[src/rtl/nmea_frame_ctrl.sv]
// nmea_frame_ctrl: framing controller for NMEA-0183 sentences received one byte
// at a time. It checks the "$<HDR>" header, reports each payload character with
// its field/char position, and verifies the trailing "*HH" XOR checksum.
// All outputs are registered and respond one cycle after the po_flag strobe.
// Optional feature: define NMEA_TIMEOUT_EN to abort a frame after TO_CYC idle
// cycles (err_code 3).
module nmea_frame_ctrl #(
    parameter logic [39:0] HDR     = "GNRMC",
    parameter logic [7:0]  MAX_LEN = 8'd82,
    parameter logic [23:0] TO_CYC  = 24'd500000
) (
    input  logic       sys_clk,
    input  logic       sys_rst_n,
    input  logic [7:0] po_data,
    input  logic       po_flag,
    output logic       frame_start,
    output logic       char_strobe,
    output logic [7:0] char_data,
    output logic [4:0] field_idx,
    output logic [3:0] char_idx,
    output logic       frame_ok,
    output logic       frame_err,
    output logic [1:0] err_code,
    output logic       busy
);

    localparam logic [7:0] CH_DOLLAR = 8'h24;
    localparam logic [7:0] CH_COMMA  = 8'h2C;
    localparam logic [7:0] CH_STAR   = 8'h2A;

    typedef enum logic [2:0] {
        S_IDLE  = 3'd0,
        S_HDR   = 3'd1,
        S_BODY  = 3'd2,
        S_CK_HI = 3'd3,
        S_CK_LO = 3'd4
    } state_t;

    state_t      state_r, state_s;
    logic [7:0]  acc_r, acc_s;
    logic [7:0]  cnt_r, cnt_s;
    logic        hdr_bad_r, hdr_bad_s;
    logic [3:0]  ck_hi_r, ck_hi_s;
    logic [3:0]  char_cnt_r, char_cnt_s;
    logic [4:0]  field_idx_r, field_idx_s;
    logic [3:0]  char_idx_r, char_idx_s;
    logic [7:0]  char_data_r, char_data_s;
    logic [1:0]  err_code_r, err_code_s;
    logic        frame_start_r, frame_start_s;
    logic        char_strobe_r, char_strobe_s;
    logic        frame_ok_r, frame_ok_s;
    logic        frame_err_r, frame_err_s;
    logic        busy_r, busy_s;
    logic        over_s;
    logic [4:0]  hex_s;

    // Header byte expected at byte position pos (1..5; '$' is position 0).
    function automatic logic [7:0] hdr_byte(input logic [7:0] pos);
        logic [7:0] b;
        case (pos)
            8'd1:    b = HDR[39:32];
            8'd2:    b = HDR[31:24];
            8'd3:    b = HDR[23:16];
            8'd4:    b = HDR[15:8];
            8'd5:    b = HDR[7:0];
            default: b = 8'h00;
        endcase
        return b;
    endfunction

    // Decode an uppercase hex digit: {valid, nibble}.
    function automatic logic [4:0] hex_decode(input logic [7:0] c);
        logic [4:0] r;
        if ((c >= 8'h30) && (c <= 8'h39)) begin
            r = {1'b1, c[3:0]};
        end else if ((c >= 8'h41) && (c <= 8'h46)) begin
            r = {1'b1, c[3:0] + 4'd9};
        end else begin
            r = 5'd0;
        end
        return r;
    endfunction

`ifdef NMEA_TIMEOUT_EN
    logic [23:0] to_cnt_r;

    // Idle-cycle counter: cleared by every byte, runs only while a frame is open.
    always_ff @(posedge sys_clk or negedge sys_rst_n) begin
        if (!sys_rst_n) begin
            to_cnt_r <= 24'd0;
        end else if (po_flag || (state_r == S_IDLE)) begin
            to_cnt_r <= 24'd0;
        end else begin
            to_cnt_r <= to_cnt_r + 24'd1;
        end
    end
`endif

    // Next-state and next-output decode for one received byte (or idle cycle).
    always_comb begin
        state_s       = state_r;
        acc_s         = acc_r;
        cnt_s         = cnt_r;
        hdr_bad_s     = hdr_bad_r;
        ck_hi_s       = ck_hi_r;
        char_cnt_s    = char_cnt_r;
        field_idx_s   = field_idx_r;
        char_idx_s    = char_idx_r;
        char_data_s   = char_data_r;
        err_code_s    = err_code_r;
        frame_start_s = 1'b0;
        char_strobe_s = 1'b0;
        frame_ok_s    = 1'b0;
        frame_err_s   = 1'b0;
        over_s        = ((cnt_r + 8'd1) >= MAX_LEN);
        hex_s         = hex_decode(po_data);
        if (po_flag) begin
            if (po_data == CH_DOLLAR) begin
                state_s   = S_HDR;
                acc_s     = 8'd0;
                cnt_s     = 8'd1;
                hdr_bad_s = 1'b0;
            end else begin
                cnt_s = cnt_r + 8'd1;
                case (state_r)
                    S_IDLE: begin
                        cnt_s = cnt_r;
                    end
                    S_HDR: begin
                        acc_s     = acc_r ^ po_data;
                        hdr_bad_s = hdr_bad_r | (po_data != hdr_byte(cnt_r));
                        if (over_s) begin
                            frame_err_s = 1'b1;
                            err_code_s  = 2'd2;
                            state_s     = S_IDLE;
                        end else if (cnt_r == 8'd5) begin
                            if (hdr_bad_s) begin
                                state_s = S_IDLE;
                            end else begin
                                state_s       = S_BODY;
                                frame_start_s = 1'b1;
                                field_idx_s   = 5'd0;
                                char_idx_s    = 4'd0;
                                char_cnt_s    = 4'd0;
                            end
                        end else begin
                            state_s = S_HDR;
                        end
                    end
                    S_BODY: begin
                        if (over_s) begin
                            frame_err_s = 1'b1;
                            err_code_s  = 2'd2;
                            state_s     = S_IDLE;
                        end else if (po_data == CH_COMMA) begin
                            acc_s       = acc_r ^ po_data;
                            field_idx_s = (field_idx_r == 5'd31) ? 5'd31 : field_idx_r + 5'd1;
                            char_idx_s  = 4'd0;
                            char_cnt_s  = 4'd0;
                        end else if (po_data == CH_STAR) begin
                            state_s = S_CK_HI;
                        end else begin
                            acc_s         = acc_r ^ po_data;
                            char_strobe_s = 1'b1;
                            char_data_s   = po_data;
                            char_idx_s    = char_cnt_r;
                            char_cnt_s    = (char_cnt_r == 4'd15) ? 4'd15 : char_cnt_r + 4'd1;
                        end
                    end
                    S_CK_HI: begin
                        if (over_s) begin
                            frame_err_s = 1'b1;
                            err_code_s  = 2'd2;
                            state_s     = S_IDLE;
                        end else if (!hex_s[4]) begin
                            frame_err_s = 1'b1;
                            err_code_s  = 2'd1;
                            state_s     = S_IDLE;
                        end else begin
                            ck_hi_s = hex_s[3:0];
                            state_s = S_CK_LO;
                        end
                    end
                    S_CK_LO: begin
                        state_s = S_IDLE;
                        if (!hex_s[4]) begin
                            frame_err_s = 1'b1;
                            err_code_s  = 2'd1;
                        end else if ({ck_hi_r, hex_s[3:0]} == acc_r) begin
                            frame_ok_s = 1'b1;
                        end else begin
                            frame_err_s = 1'b1;
                            err_code_s  = 2'd0;
                        end
                    end
                    default: begin
                        state_s = S_IDLE;
                    end
                endcase
            end
        end
`ifdef NMEA_TIMEOUT_EN
        else if ((state_r != S_IDLE) && (to_cnt_r == (TO_CYC - 24'd1))) begin
            frame_err_s = 1'b1;
            err_code_s  = 2'd3;
            state_s     = S_IDLE;
        end
`endif
        else begin
            state_s = state_r;
        end
        busy_s = (state_s != S_IDLE);
    end

    // FSM state register.
    always_ff @(posedge sys_clk or negedge sys_rst_n) begin
        if (!sys_rst_n) begin
            state_r <= S_IDLE;
        end else begin
            state_r <= state_s;
        end
    end

    // Datapath and output registers.
    always_ff @(posedge sys_clk or negedge sys_rst_n) begin
        if (!sys_rst_n) begin
            acc_r         <= 8'd0;
            cnt_r         <= 8'd0;
            hdr_bad_r     <= 1'b0;
            ck_hi_r       <= 4'd0;
            char_cnt_r    <= 4'd0;
            field_idx_r   <= 5'd0;
            char_idx_r    <= 4'd0;
            char_data_r   <= 8'd0;
            err_code_r    <= 2'd0;
            frame_start_r <= 1'b0;
            char_strobe_r <= 1'b0;
            frame_ok_r    <= 1'b0;
            frame_err_r   <= 1'b0;
            busy_r        <= 1'b0;
        end else begin
            acc_r         <= acc_s;
            cnt_r         <= cnt_s;
            hdr_bad_r     <= hdr_bad_s;
            ck_hi_r       <= ck_hi_s;
            char_cnt_r    <= char_cnt_s;
            field_idx_r   <= field_idx_s;
            char_idx_r    <= char_idx_s;
            char_data_r   <= char_data_s;
            err_code_r    <= err_code_s;
            frame_start_r <= frame_start_s;
            char_strobe_r <= char_strobe_s;
            frame_ok_r    <= frame_ok_s;
            frame_err_r   <= frame_err_s;
            busy_r        <= busy_s;
        end
    end

    assign frame_start = frame_start_r;
    assign char_strobe = char_strobe_r;
    assign char_data   = char_data_r;
    assign field_idx   = field_idx_r;
    assign char_idx    = char_idx_r;
    assign frame_ok    = frame_ok_r;
    assign frame_err   = frame_err_r;
    assign err_code    = err_code_r;
    assign busy        = busy_r;

endmodule

[config.mk]
export PLATFORM = asap7
export DESIGN_NAME = nmea_frame_ctrl
export DESIGN_NICKNAME = d
export VERILOG_FILES = /design/src/rtl/nmea_frame_ctrl.sv
export SDC_FILE = /design/constraint.sdc
export NUM_CORES = 1
export LEC_CHECK = 0
export BUFFER_PORTS_ARGS = -buffer_cell BUFx2_ASAP7_75t_R
export CAP_MARGIN = 20
export CORE_MARGIN = 3
export CORE_UTILIZATION = 54
export CORNER = TC
export DETAILED_ROUTE_END_ITERATION = 16
export HOLD_SLACK_MARGIN = 3.0
export PLACE_DENSITY = 0.83
export SLEW_MARGIN = 25
export SYNTH_ARGS = -nofsm -noshare
export SYNTH_HDL_FRONTEND = slang
export SYNTH_SLANG_ARGS = --single-unit
[constraint.sdc]
# times in ps, capacitances in fF
create_clock -name sys_clk -period 360 [get_ports sys_clk]
set_clock_uncertainty 15 [all_clocks]
set_input_delay 54 -clock sys_clk [delete_from_list [all_inputs] [get_ports sys_clk]]
set_output_delay 54 -clock sys_clk [all_outputs]
set_load 10 [all_outputs]
==> results of run 1 <==
## registers in the layout (all words and copies together), names as in the netlist
register     cells
hdr_bad_r        1
frame_start      1
char_idx         4
state_r          3
cnt_r            8
ck_hi_r          4
char_strobe      1
char_cnt_r       4
acc_r            8
err_code         2
char_data        8
frame_ok         1
busy             1
frame_err        1
field_idx        5
## Yosys cell counts
cell	number	area (um^2)
AND2x2	15	1.31
AND3x1	16	1.40
AND4x1	8	0.816
AND5x1	3	0.350
AND5x2	1	0.292
AO21x1	29	2.54
AO221x1	1	0.146
AO22x1	3	0.394
AO32x1	4	0.467
AOI21x1	14	1.63
AOI221x1	1	0.204
AOI22x1	5	0.729
BUFx2	14	1.02
BUFx3	3	0.262
BUFx4f	3	0.350
BUFx6f	2	0.292
DFFASRHQNx1	52	19.7
INVx1	48	2.10
INVx4	1	0.0875
NAND2x1	15	1.31
NAND2x2	1	0.146
NAND3x1	2	0.321
NOR2x1	10	0.875
NOR2x2	1	0.146
NOR3x1	1	0.160
OA211x2	3	0.350
OA21x2	26	2.65
OA22x2	5	0.729
OA31x2	1	0.219
OAI21x1	12	1.40
OAI22x1	5	0.729
OR2x2	13	1.14
OR2x4	1	0.117
OR3x1	20	1.75
OR4x1	7	0.714
OR4x2	1	0.117
OR5x1	2	0.233
TIEHIx1	1	0.0437
XNOR2x2	9	1.44
XOR2x2	2	0.321
## logic make-up (layout without fill, tap and decap cells)
group,count (synthesis),in the layout,share of synthesized area (%)
other cells,1,52,0.0892
buf+inv,71,153,8.39
simple gates,117,118,22.8
compound gates,109,109,24.9
xor+xnor,11,11,3.60
flops,52,52,40.2
## layer usage
| layer | vias to the layer above | wire [um] |
|---|---|---|
| M5 | 0 | 28 |
| M6 | 0 | 0 |
| M3 | 273 | 540 |
| M1 | 1459 | - |
| M2 | 2132 | 398 |
| M7 | - | 0 |
| M4 | 35 | 109 |
## path summary, 6_finish.rpt
path,depth (start not counted),end,slack (ps),startpoint
setup / recovery,8,char_idx[3],-8,cnt_r[5]
hold / removal,3,acc_r[6],16,po_data[6]
setup reg to reg,8,char_idx[3],-8,cnt_r[5]
hold reg to reg,1,char_idx[3],40,char_idx[3]
max in group asynchronous,4,char_data[2],278,sys_rst_n
min in group asynchronous,4,char_idx[2],19,sys_rst_n
## power groups by stage
| stage | combinational (mW) | sequential (mW) | clock, mW |
|---|---|---|---|
| after floorplan | 0.327 | 0.249 | 0 |
| after global placement | 0.400 | 0.254 | 0 |
| after global routing | 0.449 | 0.253 | 0.0845 |
| final | 0.433 | 0.250 | 0.0785 |
| after CTS | 0.410 | 0.250 | 0.0790 |
| after detailed placement | 0.406 | 0.256 | 0 |
## worst min-delay path: stages
cell and delay [ps]:
BUFx2 24, AOI21x1 13, OA21x2 24
## what timing repair did
| item | in CTS | in global routing |
|---|---|---|
| gates cloned | 1 | 1 |
| pin swaps | 5 | 7 |
| setup buffers | 1 | 8 |
| endpoints found under the setup margin | 23 | 23 |
| resized for setup | 2 | 7 |
| hold endpoints to repair | 1 | 14 |
| hold buffers | 1 | 4 |
## through the flow
| stage | instance area [um^2] | worst slack, ps | utilization, % | hold WS [ps] | power [mW] |
|---|---|---|---|---|---|
| after CTS | 58.8 | -9.26 | 67.8 | 3.41 | 0.738 |
| final | 60.7 | -8.46 | 70.0 | 15.6 | 0.762 |
| after global placement | 57.8 | -4.42 | 66.7 | 42.4 | 0.655 |
| after detailed placement | 57.8 | -11.5 | 66.7 | 42.7 | 0.662 |
| after floorplan | 51.3 | -25.3 | - | 17.8 | 0.576 |
| after global routing | 60.7 | -15.9 | 70.0 | 11.4 | 0.787 |
## final cells by class
type	count	area, um^2	share of cell area [%]
multi-input cells	238	25.5	41.9
flip-flops and latches	52	19.7	32.5
repair buffers	95	8.38	13.8
tie cells	52	2.27	3.75
inverters	49	2.20	3.63
well taps	68	1.98	3.27
clock buffers	5	0.365	0.600
clock inverters	3	0.277	0.456
repair inverters	1	0.0583	0.0960
==> metrics.md, run 1 <==
| Metric | Value |
|---|---|
| Reg clk slew, reported paths | `51 ps` |
| Commonest non-fill, non-tap cells in the layout | `52 x DFFASRHQNx1, 52 x TIEHIx1, 49 x BUFx3, 47 x INVx1, 44 x BUFx2` |
| Die H | `15.5 um` |
| Period minus WS final | `368 ps` |
| CTS Sinks | `52` |
| TritonRoute pass-1 iters | `4` |
| Clock network power share | `10.3%` |
| Synth unique cells | `40` |
| Proportion of layout cells with a drive suffix above 1 | `between 30% and 40%` |
| M3 Resource Use GR | `10.3%` |
| Hold crit path type | `input pin to register` |
| Grt total ovfl | `0` |
| Seq cells post-synth | `52` |
| Largest fanout on the critical path | `7` |
| Clock latency on the worst-skew pair | `61 ps` |
| Req. time, crit path | `404 ps` |
| DPL Wire Length | `825 um` |
| Rows | `34` |
| # port buffers | `34` |
| Worst-path cell chain | `AND5x2 -> AND3x1 -> XNOR2x2 -> AO221x1 -> OR4x2 -> BUFx6f -> NAND2x2 -> OAI22x1` |
| Largest stage delay on the critical path | `between 70 and 80 ps` |
| Fill cell count | `446` |
| Flop pwr share | `32.8%` |
| Max stage delay cell, worst path | `DFFASRHQNx1` |
| M2 usage | `12.0%` |
| Max VDD drop | `3410 uV` |
| First DRT Iteration DRCs | `103` |
| H-tree depth | `2` |
| CP Capture Type | `register` |
| Worst slew pin tran | `between 60 and 70 ps` |
| Critical path class | `register to register` |
| CP bufs+invs | `1` |
| Post-Syn Instances | `361` |
| Setup TNS | `-55.8 ps` |
| Core area | `slightly below 90 um^2` |
| Diodes inserted | `0` |
| Setup-failing EPs final | `11` |
| GRT Util Overall | `5.11%` |
| Largest net degree at the start of global routing | `53` |
| Final worst path period share | `102%` |
| Vias in the first global route | `roughly 3,500` |
| Cell family with most CP delay | `simple AND/OR/NAND/NOR gates` |
| Fmax | `2710 MHz` |
| Initial core utilization | `between 50% and 60%` |
| Setup slack after layout | `-8.46 ps` |
| DIE AREA | `241 um^2` |
| Io pins | `35` |
| P_int | `0.433 mW` |
| RSZ-0062 raised after global routing | `yes` |
| Busiest grt layer | `M2` |
| Syn_area_per_cell | `0.136 um^2` |
| Combinational Power Share | `56.9%` |
| Vias/cell | `6.93` |
| Worst Path Arrival | `413 ps` |
| Root Driver | `BUFx2` |
| Worst slew margin | `78.2%` |
| Power Density | `12,500 nW/um^2` |
| Total CTS buffers | `5` |
| Critical Path Start Type | `register` |
| Drt wl/cell | `1.91 um` |
| Die X-Extent | `15.5 um` |
| RePlAce Congestion | `0.570` |
| P_sw | `0.328 mW` |
| Sw Share | `43.1%` |
| Wirelength, routed | `1.08 mm` |
| CTS Buffer Depth | `2` |
| M4 GRT Util | `1.27%` |
| First-pass GRT wire length | `approximately 1.7 mm` |
| Routed vias | `3,899` |
| Synthesis warning total | `1` |
| CTS tree | `done` |
| Antenna Nets Post-Route | `0` |
| Status | `finished with violations` |
| Fin cells | `between 500 and 600` |
| Register area share after synthesis | `between 40% and 50%` |
| Mapped Area | `49.0 um^2` |
| Area grow syn2layout | `23.9%` |
| Fin. max-slew vios | `0` |
| Failing checks | `negative setup slack` |
| # DRC | `0` |
| Fin. Hold Viols | `0` |
| Placed insts | `537` |
| Pleak | `about 48 nW` |
| Max-Cap Viols | `0` |
| Layout Nets | `505` |
No activity file was read; power rests on OpenSTA's default activity.
==> run 2, diff against run 1 <==
--- a/config.mk
+++ b/config.mk
@@ -13,6 +13,8 @@
 export DETAILED_ROUTE_END_ITERATION = 16
 export HOLD_SLACK_MARGIN = 3.0
 export PLACE_DENSITY = 0.83
+export RECOVER_POWER = 25
+export SETUP_SLACK_MARGIN = 30.0
 export SLEW_MARGIN = 25
 export SYNTH_ARGS = -nofsm -noshare
 export SYNTH_HDL_FRONTEND = slang
==> metrics.md, run 2 (synthesis results as in run 1) <==
| Metric | Value |
|---|---|
| Max-Cap Viols | `0` |
| Period minus WS final | `373 ps` |
| Req. time, crit path | `404 ps` |
| Final worst path period share | `104%` |
| Sw Share | `42.8%` |
| Io pins | `35` |
| Vias in the first global route | `between 3,000 and 4,000` |
| Antenna Nets Post-Route | `0` |
| P_int | `between 0.4 and 0.5 mW` |
| Largest net degree at the start of global routing | `53` |
| Reg clk slew, reported paths | `50 ps` |
| Setup Slack @ Placement | `-11.6 ps` |
| DPL Wire Length | `between 800 and 900 um` |
| Area grow syn2layout | `24.0%` |
| M2 WL | `372 um` |
| First DRT Iteration DRCs | `between 70 and 80` |
| Pleak | `48.6 nW` |
| Diodes inserted | `0` |
| RePlAce Congestion | `between 0.5 and 0.6` |
| Clock network power share | `between 10% and 20%` |
| Power Density | `12,500 nW/um^2` |
| Flop pwr share | `32.5%` |
| Hold Path Origin | `po_data[4]` |
| Placed insts | `530` |
| Layout Nets | `499` |
| Core area | `86.8 um^2` |
| R2r startpoint | `cnt_r[6]` |
| Total CTS buffers | `5` |
| Hold crit path type | `input pin to register` |
| CTS Sinks | `52` |
| H-tree depth | `2` |
| Max VDD drop | `3700 uV` |
| M3 wire length | `580 um` |
| Rows | `34` |
| Setup slack after layout | `-12.8 ps` |
| Routed vias | `3,855` |
| Vias/cell | `6.92` |
| Grt total ovfl | `0` |
| Fill cell count | `454` |
| Worst slew pin tran | `80.0 ps` |
| Die H | `approximately 16 um` |
| CP Launch Point | `cnt_r[6]` |
| Proportion of layout cells with a drive suffix above 1 | `37.8%` |
| CTS Buffer Depth | `2` |
| TritonRoute pass-1 iters | `4` |
| CP Capture Type | `register` |
| P_sw | `0.325 mW` |
| Fmax | `2680 MHz` |
| Clock latency on the worst-skew pair | `61 ps` |
| First-pass GRT wire length | `1.70 mm` |
| RSZ-0062 raised after global routing | `yes` |
| Initial core utilization | `between 50 and 60%` |
| # port buffers | `34` |
| Combinational Power Share | `a little under three fifths` |
| Drt wl/cell | `1.93 um` |
| Status | `finished with violations` |
| Fin. max-slew vios | `0` |
| Die X-Extent | `15.5 um` |
| Worst Path Arrival | `417 ps` |
| CTS tree | `done` |
| Fin cells | `557` |
| Critical Path Start Type | `register` |
| Largest fanout on the critical path | `8` |
| Commonest non-fill, non-tap cells in the layout | `52 x DFFASRHQNx1, 52 x TIEHIx1, 46 x INVx1, 44 x BUFx2, 42 x BUFx3` |
| Root Driver | `BUFx2` |
| M4 WL | `97 um` |
| Fin. Hold Viols | `0` |
| Critical path class | `register to register` |
| Worst slew margin | `75.0%` |
| Setup-failing EPs final | `12` |
| Uppermost layer routed | `M5` |
| Failing checks | `negative setup slack` |
| GRT Util Overall | `5.18%` |
| Wirelength, routed | `1.08 mm` |
| # DRC | `0` |
| DIE AREA | `roughly 240 um^2` |
run 2: cell count changes in the layout (fill, tap and decap cells not counted), moves of 2 or more:
cell	change
AND2x2	-4
BUFx12f	-2
BUFx4f	+2
AND2x4	+4
BUFx3	-7
run 2: cell type report:
type / instances / area [um^2] / share of cell area, %
multi-input cells: 238 / 26.1 / 42.9
tie cells: 52 / 2.27 / 3.74
repair inverters: 1 / 0.0875 / 0.144
well taps: 68 / 1.98 / 3.26
flip-flops and latches: 52 / 19.7 / 32.4
inverters: 49 / 2.26 / 3.72
clock buffers: 6 / 0.539 / 0.887
repair buffers: 89 / 7.71 / 12.7
clock inverters: 2 / 0.175 / 0.288
run 2: timing repair:
item | 4_1_cts | 5_1_grt
pin swaps | 9 | 14
gates resized for setup | 7 | 9
setup endpoints to repair | 36 | 34
setup buffers | 7 | 4
hold buffers | 1 | 3
endpoints found under the hold margin | 1 | 16
cloned | 2 | 0
run 2: path summary, 6_finish.rpt:
kind / slack, ps / endpoint / depth (start not counted)
worst min-delay path: 10 / acc_r[4] / 3
worst min register to register: 41 / char_idx[3] / 1
max in group asynchronous: 223 / ck_hi_r[2] / 5
worst max-delay path: -13 / char_idx[1] / 8
min in group asynchronous: 24 / char_data[6] / 4
worst max register to register: -13 / char_idx[1] / 8
run 2: stage by stage:
step,area [um^2],hold WS [ps],setup TNS (ps),power [mW],utilization (%)
global placement,57.8,42.1,-42.0,0.644,66.6
CTS,59.7,10.1,-65.0,0.748,68.8
floorplan,52.1,17.8,-210,0.579,-
finish,60.8,10.4,-95.4,0.759,70.1
global route,60.8,8.29,-158,0.784,70.1
detailed placement,57.8,43.1,-100,0.651,66.6
run 2: power groups by stage:
| stage | logic [mW] | registers, mW | clock network [mW] |
|---|---|---|---|
| finish | 0.428 | 0.247 | 0.0840 |
| global route | 0.445 | 0.250 | 0.0885 |
| CTS | 0.417 | 0.247 | 0.0839 |
| detailed placement | 0.396 | 0.255 | 0 |
| global placement | 0.390 | 0.253 | 0 |
| floorplan | 0.329 | 0.249 | 0 |
run 2: worst max-delay path, stage by stage (launching register included):
cell and delay (ps):
DFFASRHQNx1 74, AND5x2 41, OA211x2 36, OA22x2 27, OR4x1 44, OR4x2 61
BUFx3 27, NAND2x2 23, OAI22x1 19
run 2: metal layers:
metal	vias to the layer above	global-route usage, %
M4	29	1.19
M5	0	1.26
M6	0	0
M3	266	11.5
M1	1447	-
M7	-	0
M2	2113	10.8
==> run 3, diff against run 2 <==
--- a/config.mk
+++ b/config.mk
@@ -7,12 +7,14 @@
 export LEC_CHECK = 0
 export BUFFER_PORTS_ARGS = -buffer_cell BUFx2_ASAP7_75t_R
 export CAP_MARGIN = 20
+export CELL_PAD_IN_SITES_DETAIL_PLACEMENT = 2
+export CELL_PAD_IN_SITES_GLOBAL_PLACEMENT = 2
 export CORE_MARGIN = 3
-export CORE_UTILIZATION = 54
+export CORE_UTILIZATION = 36
 export CORNER = TC
 export DETAILED_ROUTE_END_ITERATION = 16
 export HOLD_SLACK_MARGIN = 3.0
-export PLACE_DENSITY = 0.83
+export PLACE_DENSITY = 0.82
 export RECOVER_POWER = 25
 export SETUP_SLACK_MARGIN = 30.0
 export SLEW_MARGIN = 25
--- a/constraint.sdc
+++ b/constraint.sdc
@@ -3,4 +3,4 @@
 set_clock_uncertainty 15 [all_clocks]
 set_input_delay 54 -clock sys_clk [delete_from_list [all_inputs] [get_ports sys_clk]]
 set_output_delay 54 -clock sys_clk [all_outputs]
-set_load 10 [all_outputs]
+set_load 5 [all_outputs]
==> metrics.md, run 3 (synthesis results as in run 1) <==
| Metric | Value |
|---|---|
| DPL Wire Length | `around 950 um` |
| Layout Nets | `508` |
| Req. time, crit path | `399 ps` |
| Setup-failing EPs final | `15` |
| CTS Buffer Depth | `2` |
| # port buffers | `34` |
| Power Density | `12,000 nW/um^2` |
| Failing checks | `negative setup slack` |
| CP Capture Type | `register` |
| TritonRoute pass-1 iters | `4` |
| Status | `finished with violations` |
| RSZ-0062 raised after global routing | `yes` |
| Critical path class | `register to register` |
| Fin. Hold Viols | `0` |
| First-pass GRT wire length | `1.97 mm` |
| Hold Path Origin | `po_flag` |
| Vias/cell | `6.56` |
| Hold Path Stages | `2` |
| GRT Util Overall | `4.90%` |
| Setup slack after layout | `-7.16 ps` |
| Rows | `42` |
| CTS tree | `done` |
| Max-Cap Viols | `0` |
| Io pins | `35` |
| Final Power | `0.753 mW` |
| Wirelength, routed | `approximately 1.3 mm` |
| DIE AREA | `312 um^2` |
| Clock latency on the worst-skew pair | `a little over 60 ps` |
| Antenna Nets Post-Route | `0` |
| Largest fanout on the critical path | `7` |
| Proportion of layout cells with a drive suffix above 1 | `38.8%` |
| Worst Path Arrival | `406 ps` |
| Fill cell count | `898` |
| Placed insts | `555` |
| Max VDD drop | `around 3800 uV` |
| Period minus WS final | `~370 ps` |
| Fin cells | `582` |
| Worst slew pin tran | `between 100 and 150 ps` |
| Fin. max-slew vios | `0` |
| Vias in the first global route | `3,765` |
| Total CTS buffers | `5` |
| H-tree depth | `2` |
| Final worst path period share | `102%` |
| Area grow syn2layout | `27.8%` |
| Root Driver | `BUFx4` |
| RePlAce Congestion | `0.530` |
| M2 WL | `506 um` |
| Commonest non-fill, non-tap cells in the layout | `52 x DFFASRHQNx1, 52 x TIEHIx1, 46 x INVx1, 45 x BUFx3, 40 x BUFx2` |
| Worst slew margin | `around two thirds` |
| # DRC | `0` |
| Hold crit path type | `input pin to register` |
| Pleak | `52.1 nW` |
| CTS Sinks | `between 50 and 60` |
| Grt total ovfl | `0` |
| Largest net degree at the start of global routing | `53` |
| Core area | `132 um^2` |
| Drt wl/cell | `2.21 um` |
| Hold worst-path end | `state_r[2]` |
| Reg clk slew, reported paths | `30 ps` |
| R2R Path End | `char_idx[3]` |
| FF-to-FF path depth | `8` |
| Routed vias | `approximately 3,800` |
| Die X-Extent | `17.7 um` |
| Fmax | `2720 MHz` |
| First DRT Iteration DRCs | `44` |
| Diodes inserted | `0` |
| R2r startpoint | `cnt_r[7]` |
| M3 wire length | `694 um` |
| M4 WL | `between 60 and 70 um` |
| Die H | `between 15 and 20 um` |
| R2r setup slk | `-7 ps` |
| Critical Path Start Type | `register` |
| Initial core utilization | `between 30% and 40%` |
## run 3: cell types whose count changed in the layout (fill, tap and decap cells not counted), sizes merged
cell and change:
BUF +11, INV -2
## run 3: timing repair
item | 4_1_cts | 5_1_grt
hold endpoints to repair | 0 | 13
pin swaps | 24 | 10
setup endpoints to repair | 39 | 39
hold buffers | 0 | 2
gates cloned | 2 | 1
setup buffers | 9 | 3
gates resized for setup | 14 | 8
## run 3: where the power goes
part           switching [mW]  internal [mW]  leakage (nW)
registers              0.0395          0.209          9.03
clock network          0.0538         0.0401         0.972
logic                   0.201          0.210          42.1
total                   0.294          0.459          52.1
## run 3: worst max path at each step
stage	startpoint	to	slack [ps]
2_1_floorplan	cnt_r[7]	field_idx[2]	-25
3_3_place_gp	cnt_r[7]	char_idx[1]	-3
3_5_place_dp	cnt_r[5]	char_idx[1]	-6
4_1_cts	cnt_r[7]	char_idx[1]	-5
5_1_grt	cnt_r[7]	char_idx[1]	-15
6_report	cnt_r[7]	char_idx[3]	-7
## run 3: cell type report
cell class | count | area [um^2] | area share (%)
multi-input cells | 238 | 26.0 | 41.6
well taps | 84 | 2.45 | 3.91
repair buffers | 98 | 9.01 | 14.4
flip-flops and latches | 52 | 19.7 | 31.5
inverters | 49 | 2.25 | 3.58
repair inverters | 1 | 0.102 | 0.163
tie cells | 52 | 2.27 | 3.63
clock buffers | 8 | 0.831 | 1.33
## run 3: stage by stage
step	TNS, ps	instance area [um^2]	util [%]	hold slack [ps]	worst slack [ps]
3_3_place_gp	-13.7	59.2	45.0	42.4	-3.34
6_report	-44.6	62.7	47.6	4.45	-7.16
5_1_grt	-236	62.7	47.6	5.24	-14.6
3_5_place_dp	-31.7	59.2	45.0	42.6	-5.63
2_1_floorplan	-208	52.0	-	17.8	-25.2
4_1_cts	-23.8	61.7	46.8	4.52	-5.32
## run 3: per-layer routing
metal  GRT usage (%)  up-vias  part of all wire (%)
M3              10.9      105                    54
M2              10.3     2216                    39
M7                 0        -                     0
M4              1.26       30                   5.0
M1                 -     1465                     -
M5              1.06        0                   1.8
M6                 0        0                     0
## run 3: worst max-delay path, stage by stage, from the launching register on
cell	delay, ps
DFFASRHQNx1	68
AND5x2	40
OA211x2	36
OA22x2	27
OR4x1	41
OR4x2	61
BUFx3	27
NAND2x2	24
OAI22x1	17
